**config.mk**
```make
export PLATFORM = asap7
export DESIGN_NAME = fma16_align_stage
export DESIGN_NICKNAME = d
export VERILOG_FILES = /design/src/rtl/fma16_pkg.sv /design/src/rtl/fma16_align_core.sv /design/src/rtl/fma16_align_stage.sv
export SDC_FILE = /design/constraint.sdc
export NUM_CORES = 1
export LEC_CHECK = 0
export BUFFER_PORTS_ARGS = -buffer_cell BUFx4_ASAP7_75t_R
export CORE_UTILIZATION = 54
export CORNER = TC
export DETAILED_ROUTE_END_ITERATION = 8
export PLACE_DENSITY = 0.79
export SETUP_SLACK_MARGIN = 5.0
export SYNTH_ARGS = -nofsm -noshare
export SYNTH_HDL_FRONTEND = slang
export SYNTH_SLANG_ARGS = --single-unit
```
**constraint.sdc**
```tcl
# times in ps, capacitances in fF
create_clock -name clk -period 460 [get_ports clk]
set_input_delay 23 -clock clk [delete_from_list [all_inputs] [get_ports clk]]
set_output_delay 23 -clock clk [all_outputs]
set_load 5 [all_outputs]
```
**src/rtl/fma16_pkg.sv**
```systemverilog
// Shared types and constants for the fp16 FMA addend-alignment stage.
// Optional build macro used by fma16_align_stage: FMA16_ALIGN_PIPE2_EN.
package fma16_pkg;

    localparam int NF       = 10;
    localparam int BIAS     = 15;
    localparam int AW       = 4*NF + 6;
    localparam int ACNTW    = 8;
    localparam int ACNT_OFS = NF + 3;
    localparam int KILLZ_MAX = AW - NF - 1;

    typedef struct packed {
        logic [6:0]  Pe;
        logic        PZero;
        logic        PSgn;
        logic [4:0]  Ze;
        logic [NF:0] Zm;
        logic        ZSgn;
    } align_in_t;

    typedef struct packed {
        logic [AW-1:0] Am;
        logic          ASticky;
        logic          KillProd;
        logic          InvA;
        logic [6:0]    ExpOut;
    } align_out_t;

    // Pe is signed and may be below zero for tiny products; Ze is always unsigned.
    function automatic logic signed [ACNTW-1:0] calc_acnt(input logic [6:0] pe,
                                                          input logic [4:0] ze);
        return $signed({pe[6], pe}) - $signed({3'b000, ze}) + 8'sd13;
    endfunction

endpackage

```
**src/rtl/fma16_align_core.sv**
```systemverilog
// Combinational alignment of the Z significand against the product exponent.
// Shared by both pipeline depths of fma16_align_stage (FMA16_ALIGN_PIPE2_EN).
import fma16_pkg::*;

module fma16_align_core (
    input  align_in_t               i_beat,
    input  logic signed [ACNTW-1:0] i_acnt,
    output align_out_t              o_res
);

    logic          w_kill_p;
    logic          w_kill_z;
    logic [AW-1:0] w_field;
    logic [AW-1:0] w_shifted;

    assign w_kill_p  = i_beat.PZero | (i_acnt < 8'sd0);
    assign w_kill_z  = (i_acnt > 8'sd35);
    assign w_field   = {i_beat.Zm, {KILLZ_MAX{1'b0}}};
    assign w_shifted = w_field >> i_acnt[5:0];

    always_comb begin
        o_res      = '0;
        o_res.InvA = i_beat.PSgn ^ i_beat.ZSgn;
        if (w_kill_p) begin
            // Product contributes nothing: park Z at the product-sized position.
            o_res.KillProd = 1'b1;
            o_res.Am       = {12'b0, i_beat.Zm, 23'b0};
            o_res.ExpOut   = {2'b00, i_beat.Ze};
        end else if (w_kill_z) begin
            o_res.ASticky  = |i_beat.Zm;
            o_res.ExpOut   = i_beat.Pe;
        end else begin
            o_res.Am       = w_shifted;
            o_res.ExpOut   = i_beat.Pe;
        end
    end

endmodule

```
**src/rtl/fma16_align_stage.sv**
```systemverilog
// Addend-alignment pipeline stage: valid/ready handshake, output register plus skid buffer.
// FMA16_ALIGN_PIPE2_EN adds a register between Acnt compute and the shifter (latency 2, skid 2).
import fma16_pkg::*;

module fma16_align_stage (
    input  logic          clk,
    input  logic          reset_n,
    input  logic          InValid,
    output logic          InReady,
    input  logic [6:0]    Pe,
    input  logic          PZero,
    input  logic          PSgn,
    input  logic [4:0]    Ze,
    input  logic [10:0]   Zm,
    input  logic          ZSgn,
    output logic          OutValid,
    input  logic          OutReady,
    output logic [45:0]   Am,
    output logic          ASticky,
    output logic          KillProd,
    output logic          InvA,
    output logic [6:0]    ExpOut
);

    align_in_t  w_in_beat;
    align_out_t w_res;
    logic       w_in_fire;
    logic       w_src_v;
    logic       r_in_ready;

    assign w_in_beat = '{Pe: Pe, PZero: PZero, PSgn: PSgn, Ze: Ze, Zm: Zm, ZSgn: ZSgn};
    assign w_in_fire = InValid & r_in_ready;

`ifdef FMA16_ALIGN_PIPE2_EN
    localparam int SKD = 2;

    logic                    r_a_v;
    align_in_t               r_a_beat;
    logic signed [ACNTW-1:0] r_a_acnt;

    // Stage A never stalls; the credit check on InReady guarantees skid room downstream.
    always_ff @(posedge clk or negedge reset_n) begin
        if (!reset_n) begin
            r_a_v    <= 1'b0;
            r_a_beat <= '0;
            r_a_acnt <= '0;
        end else begin
            r_a_v <= w_in_fire;
            if (w_in_fire) begin
                r_a_beat <= w_in_beat;
                r_a_acnt <= calc_acnt(Pe, Ze);
            end
        end
    end

    fma16_align_core u_core (
        .i_beat (r_a_beat),
        .i_acnt (r_a_acnt),
        .o_res  (w_res)
    );

    assign w_src_v = r_a_v;
`else
    localparam int SKD = 1;

    logic signed [ACNTW-1:0] w_acnt;

    assign w_acnt = calc_acnt(Pe, Ze);

    fma16_align_core u_core (
        .i_beat (w_in_beat),
        .i_acnt (w_acnt),
        .o_res  (w_res)
    );

    assign w_src_v = w_in_fire;
`endif

    align_out_t r_out;
    logic       r_out_v;
    align_out_t r_skid   [SKD];
    align_out_t w_skid_n [SKD];
    logic [1:0] r_cnt;
    logic [1:0] w_cnt_n;
    logic [1:0] w_pos;
    logic       w_load;
    logic       w_pop;
    logic       w_push;
    align_out_t w_out_n;
    logic       w_out_v_n;

    assign w_load = ~r_out_v | OutReady;
    assign w_pop  = w_load & (r_cnt != 2'd0);
    assign w_push = w_src_v & ~(w_load & (r_cnt == 2'd0));
    assign w_pos  = r_cnt - {1'b0, w_pop};

    // Oldest skid entry always sits at index 0 so ordering is preserved.
    always_comb begin
        w_skid_n  = r_skid;
        w_out_n   = r_out;
        w_out_v_n = r_out_v;
        w_cnt_n   = r_cnt - {1'b0, w_pop} + {1'b0, w_push};
        if (w_pop) begin
            for (int i = 0; i < SKD - 1; i++) begin
                w_skid_n[i] = r_skid[i+1];
            end
        end
        if (w_push) begin
            for (int i = 0; i < SKD; i++) begin
                if (i == int'(w_pos)) begin
                    w_skid_n[i] = w_res;
                end
            end
        end
        if (w_load) begin
            if (w_pop) begin
                w_out_n   = r_skid[0];
                w_out_v_n = 1'b1;
            end else if (w_src_v) begin
                w_out_n   = w_res;
                w_out_v_n = 1'b1;
            end else begin
                w_out_v_n = 1'b0;
            end
        end
    end

    always_ff @(posedge clk or negedge reset_n) begin
        if (!reset_n) begin
            r_out      <= '0;
            r_out_v    <= 1'b0;
            r_cnt      <= 2'd0;
            r_in_ready <= 1'b1;
            for (int i = 0; i < SKD; i++) begin
                r_skid[i] <= '0;
            end
        end else begin
            r_out   <= w_out_n;
            r_out_v <= w_out_v_n;
            r_cnt   <= w_cnt_n;
            r_skid  <= w_skid_n;
`ifdef FMA16_ALIGN_PIPE2_EN
            r_in_ready <= ({1'b0, w_cnt_n} + {2'b00, w_in_fire}) < 3'd2;
`else
            r_in_ready <= (w_cnt_n == 2'd0);
`endif
        end
    end

    assign InReady  = r_in_ready;
    assign OutValid = r_out_v;
    assign Am       = r_out.Am;
    assign ASticky  = r_out.ASticky;
    assign KillProd = r_out.KillProd;
    assign InvA     = r_out.InvA;
    assign ExpOut   = r_out.ExpOut;

endmodule

```
## Word level (Yosys, flattened, before mapping)

Index checks and enable logic that the tools add are counted.
W data, S select, Z words.

- Reduce and logical (&&, ||, !) cells: 8
- Eq/ne operators: 0
- Add/sub/neg operators: 4
- Magnitude comparators: 2
- Shifts and indexed selects: 1
- Bitwise operators: 9
- Multipliers: 0
- Div/mod/pow operators: 0
- Multiplexer cells: 10

Operators with widths:

| kind | number |
|---|---|
| $mux W56 | 2 |
| $mux W46 | 2 |
| $shr A46 B6 Y46 | 1 |
| $reduce_or A11 Y1 | 1 |
| $add A8 B5 Y8 const B | 1 |
| $gt A8 B7 Y1 const B | 1 |
| $lt A8 B1 Y1 const B | 1 |
| $sub A7 B6 Y8 | 1 |
| $mux W7 | 1 |
| $logic_not A2 Y1 | 3 |
| $mux W1 | 5 |
| $and A1 B1 Y1 | 4 |
| $reduce_and A2 Y1 | 2 |
| $reduce_bool A2 Y1 | 2 |
| $add A2 B1 Y2 | 1 |
| $not A1 Y1 | 2 |
| $or A1 B1 Y1 | 2 |
| $sub A2 B1 Y2 | 1 |
| $xor A1 B1 Y1 | 1 |

- RAM bits: 0
- Memories kept: 0
- Output and inout bits: 58
- Bits in latches: 0
- Word-level logic and storage cells: 47
- Register bits after elaboration: 116
- Bits of input ports: 30
- Bits in read-only memories: 0

## Longest topological paths before layout

Gate-level depths: netlist of run 1.

- Depth in word-level cells: 7
- Depth in mapped cells: 15
- Mapped depth without buffers: 12

## Cells and area by module

Synthesis of run 1 repeated with hierarchy kept, for this count alone.

- Cells, all modules: 832
- Area, all modules: 112.485 um^2

Modules (own cells, without submodules):

| module | sequential area each (um^2) | cells an instance | times used | area each (um^2) |
|---|---|---|---|---|
| fma16_align_stage | 43.973 | 579 | 1 | 86.984 |
| fma16_align_core | 0.000 | 253 | 1 | 25.500 |

## Worst setup path after synthesis of run 1

Ideal clock, no wire load.

- Path kind: input-to-reg
- From: input Ze[1]
- To: register r_out, in the netlist Am[5]
- Path slack: -17.0 ps
- Data arrival time: 468.5 ps
- Cell stages on the path: 14
- Buffers on the path: 3
- Cells stage by stage: BUFx3 XOR2x2 AND3x4 INVx2 BUFx4f FAx1 INVx1 AND3x1 OR3x1 AND2x2 BUFx2 AO222x2 AO32x1 AO222x2

- Word-level cells in the longest chain between the ends: 7
- Elaborated cells between the ends (all ways): 10
- Those cells by class: 2 x add/sub; 2 x order compare; 1 x shift; 4 x mux; 1 x bitwise

Ends and longest elaborated chain:

| item | line | source |
|---|---|---|
| start: declaration | fma16_align_stage.sv:13 | `input logic [4:0] Ze,` |
| $sub A7 B6 Y8 (*) | fma16_pkg.sv:32 | `return $signed({pe[6], pe}) - $signed({3'b000, ze}) + 8'sd13;` |
| $add A8 B5 Y8 (*) | fma16_pkg.sv:32 |  |
| $shr A46 B6 Y46, or another cell as far along | fma16_align_core.sv:19 | `assign w_shifted = w_field >> i_acnt[5:0];` |
| $mux W46 / $or A1 B1 Y1 (equally long branches) | fma16_align_core.sv:29, fma16_align_core.sv:16 |  |
| $mux W46 (*) | fma16_align_core.sv:24 | `if (w_kill_p) begin` |
| $mux W56 (*) | fma16_align_stage.sv:119 | `end else if (w_src_v) begin` |
| $mux W56 (*) | fma16_align_stage.sv:116 | `if (w_pop) begin` |
| end signal: assignment | fma16_align_stage.sv:138 | `r_out <= w_out_n;` |
| end: declaration | fma16_align_stage.sv:79 | `align_out_t r_out;` |

Mark *: on every way between the ends. The rest lies on a longest branch, timed or not. The select of a mux whose other input is x is not followed.
A chain may end at the register's enable or synchronous reset.

## Final worst setup path of run 1

- From: input Ze[0]
- To: register r_out, in the netlist Am[30]

Same word-level chain as after synthesis.

==> results of run 1 <==
-- stage by stage --
| stage | hold slack (ps) | area [µm²] |
|---|---|---|
| after floorplan | -3.67 | 115 |
| after global placement | 51.8 | 125 |
| after detailed placement | 52.2 | 125 |
| after CTS | 0.251 | 132 |
| after global routing | 1.19 | 132 |
| final | 4.95 | 132 |
-- power by group through the flow --
stage | Clock (mW) | Combinational (mW) | Sequential (mW)
CTS | 0.346 | 0.890 | 0.496
global route | 0.357 | 0.928 | 0.502
floorplan | 0 | 0.697 | 0.489
detailed placement | 0 | 0.884 | 0.501
finish | 0.345 | 0.891 | 0.496
global placement | 0 | 0.878 | 0.499
-- routing by layer --
| layer | GRT usage [%] | part of all wire, % | up-vias |
|---|---|---|---|
| M2 | 28.5 | 36 | 4734 |
| M1 | - | - | 3140 |
| M6 | 0 | 0.20 | 0 |
| M3 | 22.1 | 48 | 736 |
| M5 | 2.50 | 2.2 | 2 |
| M7 | 0 | 0 | - |
| M4 | 3.20 | 14 | 65 |
-- state kept, by name, summed over array words and instances (netlist names) --
name and cells:
Am 46, KillProd 1, ExpOut 7, InReady 1
OutValid 1, r_cnt 2, r_skid 56, ASticky 1
InvA 1
-- how the worst max path moves through the flow --
stage           from    endpoint  slack, ps  depth (start not counted)
6_report       Ze[0]      Am[30]         69                         13
5_1_grt        Ze[0]      Am[30]         54                         13
4_1_cts        Pe[1]      Am[30]         79                         12
3_5_place_dp   Pe[1]  r_skid[40]         -2                         12
3_3_place_gp   Pe[1]  r_skid[41]          2                         12
2_1_floorplan  Ze[1]      Am[30]          8                         14
-- synth_stat cells, types with 2 or more instances --
| master | n | area (µm²) |
|---|---|---|
| AND2x2 | 51 | 4.46 |
| AND3x1 | 27 | 2.36 |
| AND4x1 | 15 | 1.53 |
| AND5x1 | 3 | 0.350 |
| AO21x1 | 75 | 6.56 |
| AO221x1 | 10 | 1.46 |
| AO222x2 | 7 | 1.22 |
| AO22x1 | 14 | 1.84 |
| AO32x1 | 14 | 1.63 |
| AO33x2 | 2 | 0.292 |
| AOI211x1 | 8 | 1.40 |
| AOI21x1 | 29 | 3.38 |
| AOI221x1 | 4 | 0.816 |
| AOI22x1 | 30 | 4.37 |
| BUFx2 | 47 | 3.43 |
| BUFx3 | 3 | 0.262 |
| BUFx6f | 2 | 0.292 |
| DFFASRHQNx1 | 116 | 44.0 |
| FAx1 | 2 | 0.408 |
| INVx1 | 90 | 3.94 |
| NAND2x1 | 52 | 4.55 |
| NAND3x1 | 2 | 0.321 |
| NOR2x1 | 35 | 3.06 |
| NOR3x1 | 4 | 0.642 |
| OA211x2 | 23 | 2.68 |
| OA21x2 | 56 | 5.72 |
| OA31x2 | 3 | 0.656 |
| OAI21x1 | 5 | 0.583 |
| OR2x2 | 5 | 0.437 |
| OR3x1 | 27 | 2.36 |
| OR4x1 | 13 | 1.33 |
| XNOR2x2 | 4 | 0.642 |
| XOR2x2 | 5 | 0.802 |
-- cell type report --
type,instances,area [µm²],area share [%]
inverters,91,4.02,3.06
flip-flops and latches,116,44.0,33.4
repair buffers,134,12.9,9.77
multi-input cells,534,57.4,43.6
tie cells,116,5.07,3.85
clock buffers,26,4.90,3.72
clock inverters,5,0.437,0.332
well taps,104,3.03,2.30
-- worst max-delay path: cells and delay by family --
kind	cells	cell delay (ps)
compound gates	5	169
simple gates	3	132
buf+inv	4	77
fa+ha+maj	1	39
-- cells by family (layout without fill, tap and decap cells) --
logic type | after synthesis | count (layout)
xor+xnor | 9 | 9
buf+inv | 144 | 256
compound gates | 284 | 284
other cells | 1 | 116
simple gates | 238 | 238
fa+ha+maj | 3 | 3
flops | 116 | 116
-- repair_timing --
item | CTS | global route
hold buffers | 23 | 2
setup buffers | 0 | 0
hold endpoints to repair | 77 | 3
resized for setup | 0 | 0
==> key figures, run 1 <==
Worst setup path
  – Crit-path cells: BUFx2, BUFx4, INVx1, AND3x4, INVx4, FAx1, OA31x2, OAI21x1, AO21x1, OR3x1, OR3x1, OA211x2, AOI221x1
  – Critical Path Start Type: input pin
  – R2r endpoint: Am[35]
  – CP max stage cell: OR3x1
  – Reg2reg start: OutValid
  – CP Max Fanout: 8
  – FF-to-FF path depth: 6
  – CP Capture Type: register
  – Slowest stage delay, CP: 56 ps
  – Setup CP Type: input pin to register
  – Critical path required time: 514 ps
  – Most used cell, CP: OR3x1
  – Reg2Reg Setup Slack: 108 ps
  – Arrival @ worst endpoint: 445 ps

Layout
  – Commonest cells after routing, fill and taps aside: DFFASRHQNx1 (116), TIEHIx1 (116), INVx1 (90)
  – P&R area growth vs syn: 20.4%
  – Filler cells: 1041
  – Count of non-filler cells in the finished layout: 1126
  – Final nets: 1042
  – # diodes: 0
  – Share of cells above drive strength 1: 32.5%
  – Core Util, Final: 66.0%

Yosys
  – Synth Register Bits: 116
  – Syn Std Cell Area: 109 µm²
  – Most used DFF post-synth: DFFASRHQNx1
  – Synth Warn #: 1
  – Post-synthesis xor/xnor area fraction: 1.32%
  – Simple-Gate Fraction of Synth Area: 20.1%
  – Sequential area share after synthesis: 40.2%
  – Compound-Gate Fraction of Synth Area: 30.5%
  – Cells after Synth: 795
  – Netlist cell types: 45
  – Syn avg cell area: 0.138 µm²
  – Ys async rst share: 100%
  – Adder-Cell Fraction of Synth Area: 0.493%
  – Largest family of logic cells by synthesized area: compound AO/OA/AOI/OAI gates

STA
  – Final hold vios: 0
  – Slew Viols, Final: 0
  – Worst slew pin tran: 256 ps
  – Final setup fails: 0
  – Post-route setup slack: 68.7 ps
  – Worst rel slew slack: 19.9%
  – Max Clock Freq: 2560 MHz
  – Layout Skew: 7.20 ps
  – Period utilization: 85.1%
  – RSZ-0062 raised after global routing: no
  – Fin crit period: 391 ps
  – TNS Setup: 0 ps

Placement
  – # placed instances: 1070
  – Placement Setup Slack: -2.05 ps
  – Port-buffer cells: 87
  – Final HPWL from detailed placement: 1780 µm
  – Final GP Congestion: 0.632

Clock network
  – H-tree levels: 4
  – Num CTS Buffers: 17
  – Worst skew pair latency: 85 ps
  – Max clock buf depth: 2
  – CTS tree: done
  – CTS Sinks: 116
  – Clk slew on worst S/H paths: 14 ps
  – CTS root buf: BUFx4

Job
  – Max-cap viol count: 0

Route
  – Routed wl M4: 341 µm
  – Drt wl/cell: 2.20 µm
  – Vias: 8677
  – M2 wire length: 890 µm
  – Post-DRT Antenna Nets: 0
  – Drt total wl: 2480 µm
  – DRC viols: 0
  – First-pass iteration count of the detailed router: 4
  – DR WL M3: 1190 µm
  – Routed vias/inst: 7.71
  – Initial DRC Count: 252

GRT
  – Grt ovf: 0
  – First-pass GRT wire length: 3900 µm
  – GRT Total Usage: 11.5%
  – Vias in the first global route: 7553
  – Pin count of the biggest net entering global routing: 66

Hold path
  – Min-Delay Endpoint: r_skid[4]
  – Hold Path Class: input pin to register
  – HP Start: Ze[4]
  – Hold-critical path depth: 3

Floorplan
  – Die ar.: 263 µm²
  – Site Rows: 52
  – Initial Util: 54.9%
  – Core area: 199 µm²
  – Num ports: 88
  – Die extent in x: 16.2 µm
  – Die H: 16.2 µm

Power and ir drop
  – Clock share of power: 19.9%
  – Peak supply drop: 0.00587 V
  – P per Cell Area: 13200 nW/µm²
  – Sw Pwr: 0.694 mW
  – Seq pwr share: 28.6%
  – Part of the power in combinational logic: 51.5%
  – Switch share: 40.1%
  – Overall Power: 1.73 mW
  – LEAKAGE: 93.5 nW
  – Pint: 1.04 mW

Outcome
  – Status: complete, no violations
Note: power is estimated with default switching activity, not from simulation.
==> inputs of run 2 (changes only) <==
--- a/config.mk
+++ b/config.mk
@@ -5,12 +5,12 @@
 export SDC_FILE = /design/constraint.sdc
 export NUM_CORES = 1
 export LEC_CHECK = 0
+export ABC_AREA = 1
 export BUFFER_PORTS_ARGS = -buffer_cell BUFx4_ASAP7_75t_R
-export CORE_UTILIZATION = 54
+export CORE_UTILIZATION = 55
 export CORNER = TC
 export DETAILED_ROUTE_END_ITERATION = 8
-export PLACE_DENSITY = 0.79
-export SETUP_SLACK_MARGIN = 5.0
+export PLACE_DENSITY = 0.8
 export SYNTH_ARGS = -nofsm -noshare
 export SYNTH_HDL_FRONTEND = slang
 export SYNTH_SLANG_ARGS = --single-unit
==> run 2 against run 1 <==
  * Sequential power increased by 8.3%
  * Routed wire length is 6.3% lower
  * Flip-flop and latch count unchanged
  * Largest cell class unchanged
  * Largest power group unchanged
  * Highest routed layer is now M5
==> key figures, run 2 <==
STA
  – RSZ-0062 raised after global routing: no
  – Max Clock Freq: 2450 MHz
  – Slew Viols, Final: 0
  – Fin crit period: 408 ps
  – Final setup fails: 0
  – Worst slew pin tran: 267 ps
  – Layout Skew: 5.39 ps
  – Period utilization: 88.8%
  – Final hold vios: 0
  – TNS Setup: 0 ps
  – Worst rel slew slack: 16.4%

GRT
  – Vias in the first global route: 7579
  – GRT Total Usage: 10.4%
  – Grt ovf: 0
  – Pin count of the biggest net entering global routing: 104
  – First-pass GRT wire length: 3770 µm

Floorplan
  – Core area: 209 µm²
  – Die H: 16.6 µm
  – Die ar.: 276 µm²
  – Initial Util: 56.2%
  – Die extent in x: 16.6 µm
  – Num ports: 88
  – Site Rows: 53

Worst setup path
  – CP max stage cell: FAx1
  – Crit path from: Pe[3]
  – Most used cell, CP: AOI21x1
  – Reg2Reg Setup Slack: 72 ps
  – Critical path required time: 529 ps
  – Critical Path Start Type: input pin
  – CP Max Fanout: 9
  – Arrival @ worst endpoint: 477 ps
  – FF-to-FF path depth: 10
  – Slowest stage delay, CP: 99 ps
  – Reg2reg start: OutValid
  – CP Capture Type: register
  – Crit-path cells: BUFx2, BUFx4, OR2x2, INVx1, FAx1, AOI21x1, XNOR2x2, OAI21x1, NAND3x1, NOR2x1, BUFx3, AOI21x1, OAI22x1
  – CP Buf/Inv Count: 4
  – R2r endpoint: Am[15]
  – Crit-path leading delay family: simple AND/OR/NAND/NOR gates
  – Setup CP Type: input pin to register

Yosys
  – Ys async rst share: 100%
  – Top-count cell post-synth: NAND2x1
  – Most used DFF post-synth: DFFASRHQNx1
  – Yosys top cell area share: 37.5%
  – Synth Register Bits: 116
  – Netlist cell types: 35
  – Synth Warn #: 1
  – Sequential area share after synthesis: 37.5%
  – Syn avg cell area: 0.129 µm²
  – Synth area leader: DFFASRHQNx1
  – Main area contributors after synthesis: DFFASRHQNx1 (37%), NAND2x1 (9.4%), AOI21x1 (8.8%)
  – Post-synth top cells: NAND2x1 (126), INVx1 (117), DFFASRHQNx1 (116)
  – Syn Std Cell Area: 117 µm²
  – Cells after Synth: 911

Layout
  – Commonest cells after routing, fill and taps aside: NAND2x1 (126), DFFASRHQNx1 (116), TIEHIx1 (116)
  – Final nets: 1150
  – Max FFs per register: 56
  – # diodes: 0
  – Final Instance Area: 139 µm²
  – P&R area growth vs syn: 18.5%
  – Most flops, register: r_skid
  – Commonest non-fill, non-tap cell in the layout: NAND2x1
  – Share of cells above drive strength 1: 21.3%
  – Filler cells: 1097

Route
  – Drt wl/cell: 1.88 µm
  – Post-DRT Antenna Nets: 0
  – First-pass iteration count of the detailed router: 4
  – DRC viols: 0
  – Initial DRC Count: 239
  – Vias: 8433
  – Routed vias/inst: 6.83
  – Drt total wl: 2320 µm

Clock network
  – Post-CTS sizing: 0
  – Worst skew pair latency: 83 ps
  – CTS tree: done
  – Postcts setup bufs: 0
  – Num CTS Buffers: 17
  – Max clock buf depth: 2
  – CTS root buf: BUFx4
  – Clk slew on worst S/H paths: 13 ps
  – H-tree levels: 4
  – CTS Sinks: 116
  – CTS Hold Buffers Added: 13

Placement
  – Final HPWL from detailed placement: 1700 µm
  – Final GP Congestion: 0.605
  – Port-buffer cells: 87
  – Cell Area, Placed: 133 µm²

Power and ir drop
  – Overall Power: 1.92 mW
  – Peak supply drop: 0.00598 V
  – LEAKAGE: 96.2 nW
  – P per Cell Area: 13800 nW/µm²

Outcome
  – Status: complete, no violations

Hold path
  – Hold Path Class: input pin to async pin

Job
  – Max-cap viol count: 0
## run 2: cell count changes in the layout (fill, tap and decap cells not counted), sizes merged, moves of 22 or more
| cell | previous run | this run |
|---|---|---|
| NAND2 | 52 | 132 |
| OAI22 | 1 | 34 |
| AND2 | 51 | 29 |
| NOR2 | 35 | 104 |
| AOI22 | 30 | 1 |
| OAI21 | 5 | 64 |
| AOI21 | 29 | 89 |
| AO21 | 76 | 99 |
| INV | 96 | 130 |
| OA21 | 56 | 11 |
## run 2: cells by family after synthesis
group                    synth area share [%]
AO/OA/AOI/OAI                            29.0
AND/OR/NAND/NOR                          22.4
buffers and inverters                    8.21
flip-flops                               37.5
XOR/XNOR                                 2.46
adder cells (fa/ha/maj)                 0.348
other                                  0.0373
## run 2: through the flow
stage	hold slack, ps	util (%)	std cells	worst slack, ps
CTS	0.0954	66.6	1233	55.1
global route	4.49	66.7	1235	37.2
finish	3.36	66.7	1235	51.6
detailed placement	57.0	63.6	1190	-15.4
floorplan	-3.67	-	1026	55.7
global placement	56.5	63.6	1190	-11.9
## run 2: how the worst max path moves through the flow
stage	to	slack (ps)	depth (start not counted)
final	Am[38]	52	13
after global routing	Am[42]	37	13
after CTS	Am[39]	55	13
after detailed placement	Am[6]	-15	13
after global placement	r_skid[49]	-12	13
after floorplan	r_skid[30]	56	12
## run 2: layout make-up
type / count / area (µm²) / area share, %
Clock buffer: 25 / 4.86 / 3.49
Tie cell: 116 / 5.07 / 3.65
Multi-Input combinational cell: 619 / 63.7 / 45.8
Tap cell: 106 / 3.09 / 2.22
Sequential cell: 116 / 44.0 / 31.6
Clock inverter: 5 / 0.437 / 0.315
Inverter: 125 / 5.66 / 4.07
Timing Repair Buffer: 123 / 12.3 / 8.83
## run 2: power by group
group	switching (mW)	internal (mW)	leakage, nW	total [mW]
registers	0.0828	0.454	19.1	0.537
clock network	0.125	0.220	7.66	0.344
logic	0.627	0.410	69.5	1.04
## run 2: worst register-to-register path: stages, from the launching register on
cell         delay, ps
DFFASRHQNx1         66
NOR2x1              24
INVx1               21
AND2x2              27
INVx1                9
BUFx3               27
AO21x2              36
BUFx6f              33
AO21x1              84
AO21x1              27
OAI21x1             10
## run 2: metal layers
metal | global-route usage (%) | share of wire [%] | routed length (µm) | vias up
M1 | - | - | - | 3241
M2 | 26.7 | 39 | 895 | 4614
M3 | 19.6 | 48 | 1120 | 510
M4 | 2.17 | 11 | 245 | 68
M5 | 2.34 | 2.4 | 56 | 0
M6 | 0 | 0 | 0 | 0
M7 | 0 | 0 | 0 | -
==> inputs of run 3 (changes only) <==
==> constraint.sdc (replaced) <==
# times in ps, capacitances in fF
create_clock -name clk -period 460 [get_ports clk]
set_input_delay 0 -clock clk [delete_from_list [all_inputs] [get_ports clk]]
set_output_delay 0 -clock clk [all_outputs]
set_load 5 [all_outputs]
==> run 3 against run 2 <==
  * Global-route usage increased by 0.38 points
  * Sequential share of layout area decreased by 0.46 points
  * Cell area increased by 1.5%
  * Non-clock buffer count increased by 31
  * Cell count increased by 2.5%
  * First-iteration DRC count increased by 10%
==> key figures, run 3 (synthesized netlist as in run 2, its figures left out) <==
Outcome
  – Status: complete, no violations

STA
  – Final setup fails: 0
  – Hold Slack: 4.02 ps
  – TNS Setup: 0 ps
  – RSZ-0062 raised after global routing: no
  – Final hold vios: 0
  – Worst slew pin tran: 304 ps
  – Fin crit period: 392 ps
  – Period utilization: 85.3%
  – Max Clock Freq: 2550 MHz
  – Slew Viols, Final: 0
  – Layout Skew: 7.71 ps
  – Worst rel slew slack: 4.85%

Placement
  – Final GP Congestion: 0.603
  – Final HPWL from detailed placement: 1760 µm
  – Cell Area, Placed: 132 µm²
  – Port-buffer cells: 87

Floorplan
  – Die ar.: 276 µm²
  – Die extent in x: 16.6 µm
  – Die H: 16.6 µm
  – Site Rows: 53
  – Num ports: 88
  – Initial Util: 56.2%
  – Core area: 209 µm²

GRT
  – M4 Track Usage GR: 2.27%
  – Grt ovf: 0
  – M3 GRT Util: 20.8%
  – Pin count of the biggest net entering global routing: 104
  – GRT Total Usage: 10.7%
  – M2 usage: 27.0%
  – Vias in the first global route: 7748
  – Grt peak-use layer: M2
  – First-pass GRT wire length: 3890 µm

Worst setup path
  – Arrival @ worst endpoint: 448 ps
  – Critical Path Start Type: input pin
  – FF-to-FF path depth: 8
  – CP Max Fanout: 10
  – Setup CP Type: input pin to register
  – Reg2reg start: OutValid
  – Reg2Reg Setup Slack: 75 ps
  – Critical path required time: 516 ps
  – Crit path from: Pe[3]
  – CP Capture Type: register
  – Worst setup path end: Am[41]
  – R2r endpoint: Am[17]

Route
  – Drt wl/cell: 1.90 µm
  – Initial DRC Count: 263
  – First-pass iteration count of the detailed router: 4
  – Post-DRT Antenna Nets: 0
  – DRC viols: 0
  – Routed vias/inst: 6.72
  – Drt total wl: 2400 µm
  – Vias: 8508

Clock network
  – CTS root buf: BUFx4
  – Num CTS Buffers: 17
  – Worst skew pair latency: 84 ps
  – Clk slew on worst S/H paths: 16 ps
  – Postcts setup bufs: 0
  – CTS Sinks: 116
  – H-tree levels: 4
  – Max clock buf depth: 2
  – CTS Hold Buffers Added: 48
  – CTS tree: done

Layout
  – P&R area growth vs syn: 20.3%
  – Final nets: 1181
  – Max FFs per register: 56
  – Commonest non-fill, non-tap cell in the layout: NAND2x1
  – Share of cells above drive strength 1: 23.4%
  – Final Instance Area: 141 µm²
  – # diodes: 0
  – Commonest cells after routing, fill and taps aside: NAND2x1 (126), DFFASRHQNx1 (116), TIEHIx1 (116)
  – Core Util, Final: 67.6%
  – Most flops, register: r_skid

Power and ir drop
  – Part of the power in combinational logic: 54.5%
  – Seq pwr share: 28.0%
  – Clock share of power: 17.5%
  – Peak supply drop: 0.00562 V
  – LEAKAGE: 98.1 nW
  – Pint: 1.08 mW
  – Sw Pwr: 0.840 mW
  – P per Cell Area: 13600 nW/µm²
  – Switch share: 43.8%

Job
  – Max-cap viol count: 0

Hold path
  – Hold Path Class: input pin to register
-- run 3: final cells by class --
type	count	area (µm²)
tap	106	3.09
inverter	125	5.66
sequential	116	44.0
clock inverter	6	0.481
tie	116	5.07
multi-input combinational	619	63.7
fill	1120	67.5
timing repair buffer	154	14.6
clock buffer	24	4.61
-- run 3: through the flow --
step | instances | power (mW) | worst slack, ps
3_5_place_dp | 1188 | 1.57 | -2.04
3_3_place_gp | 1188 | 1.56 | 3.71
2_1_floorplan | 1026 | 1.37 | 78.7
4_1_cts | 1266 | 1.91 | 67.1
6_report | 1266 | 1.92 | 67.8
5_1_grt | 1266 | 1.98 | 48.6
-- run 3: worst min-delay path by stage --
stage,start,end,slack (ps),depth (start not counted)
after global placement,Pe[6],r_skid[6],48,3
after detailed placement,reset_n,ExpOut[1],47,1
after CTS,Zm[4],Am[27],0.4,7
after global routing,Pe[6],ExpOut[6],0.9,5
after floorplan,reset_n,InReady,-27,0
final,Ze[2],ExpOut[2],4,7
-- run 3: power groups by stage --
| stage | Sequential (mW) | Clock (mW) | Combinational, mW |
|---|---|---|---|
| 3_5_place_dp | 0.542 | 0 | 1.03 |
| 2_1_floorplan | 0.530 | 0 | 0.843 |
| 4_1_cts | 0.537 | 0.335 | 1.04 |
| 6_report | 0.538 | 0.335 | 1.05 |
| 5_1_grt | 0.544 | 0.346 | 1.09 |
| 3_3_place_gp | 0.541 | 0 | 1.02 |
-- run 3: routing by layer --
metal / up-vias / routed length, µm / share of wire [%]
M1: 3303 / - / -
M2: 4625 / 915 / 38
M3: 513 / 1190 / 49
M4: 67 / 243 / 10
M5: 0 / 55 / 2.3
M6: 0 / 0 / 0
M7: - / 0 / 0
-- run 3: worst max-delay path, cell delays in order --
cell and delay [ps]:
BUFx2 15, BUFx4 27, OR2x2 25, INVx1 12
FAx1 103, INVx1 41, OAI21x1 27, NAND2x2 39
NAND2x1 34, NOR2x1 40, BUFx3 42, AOI21x1 16
OAI22x1 20
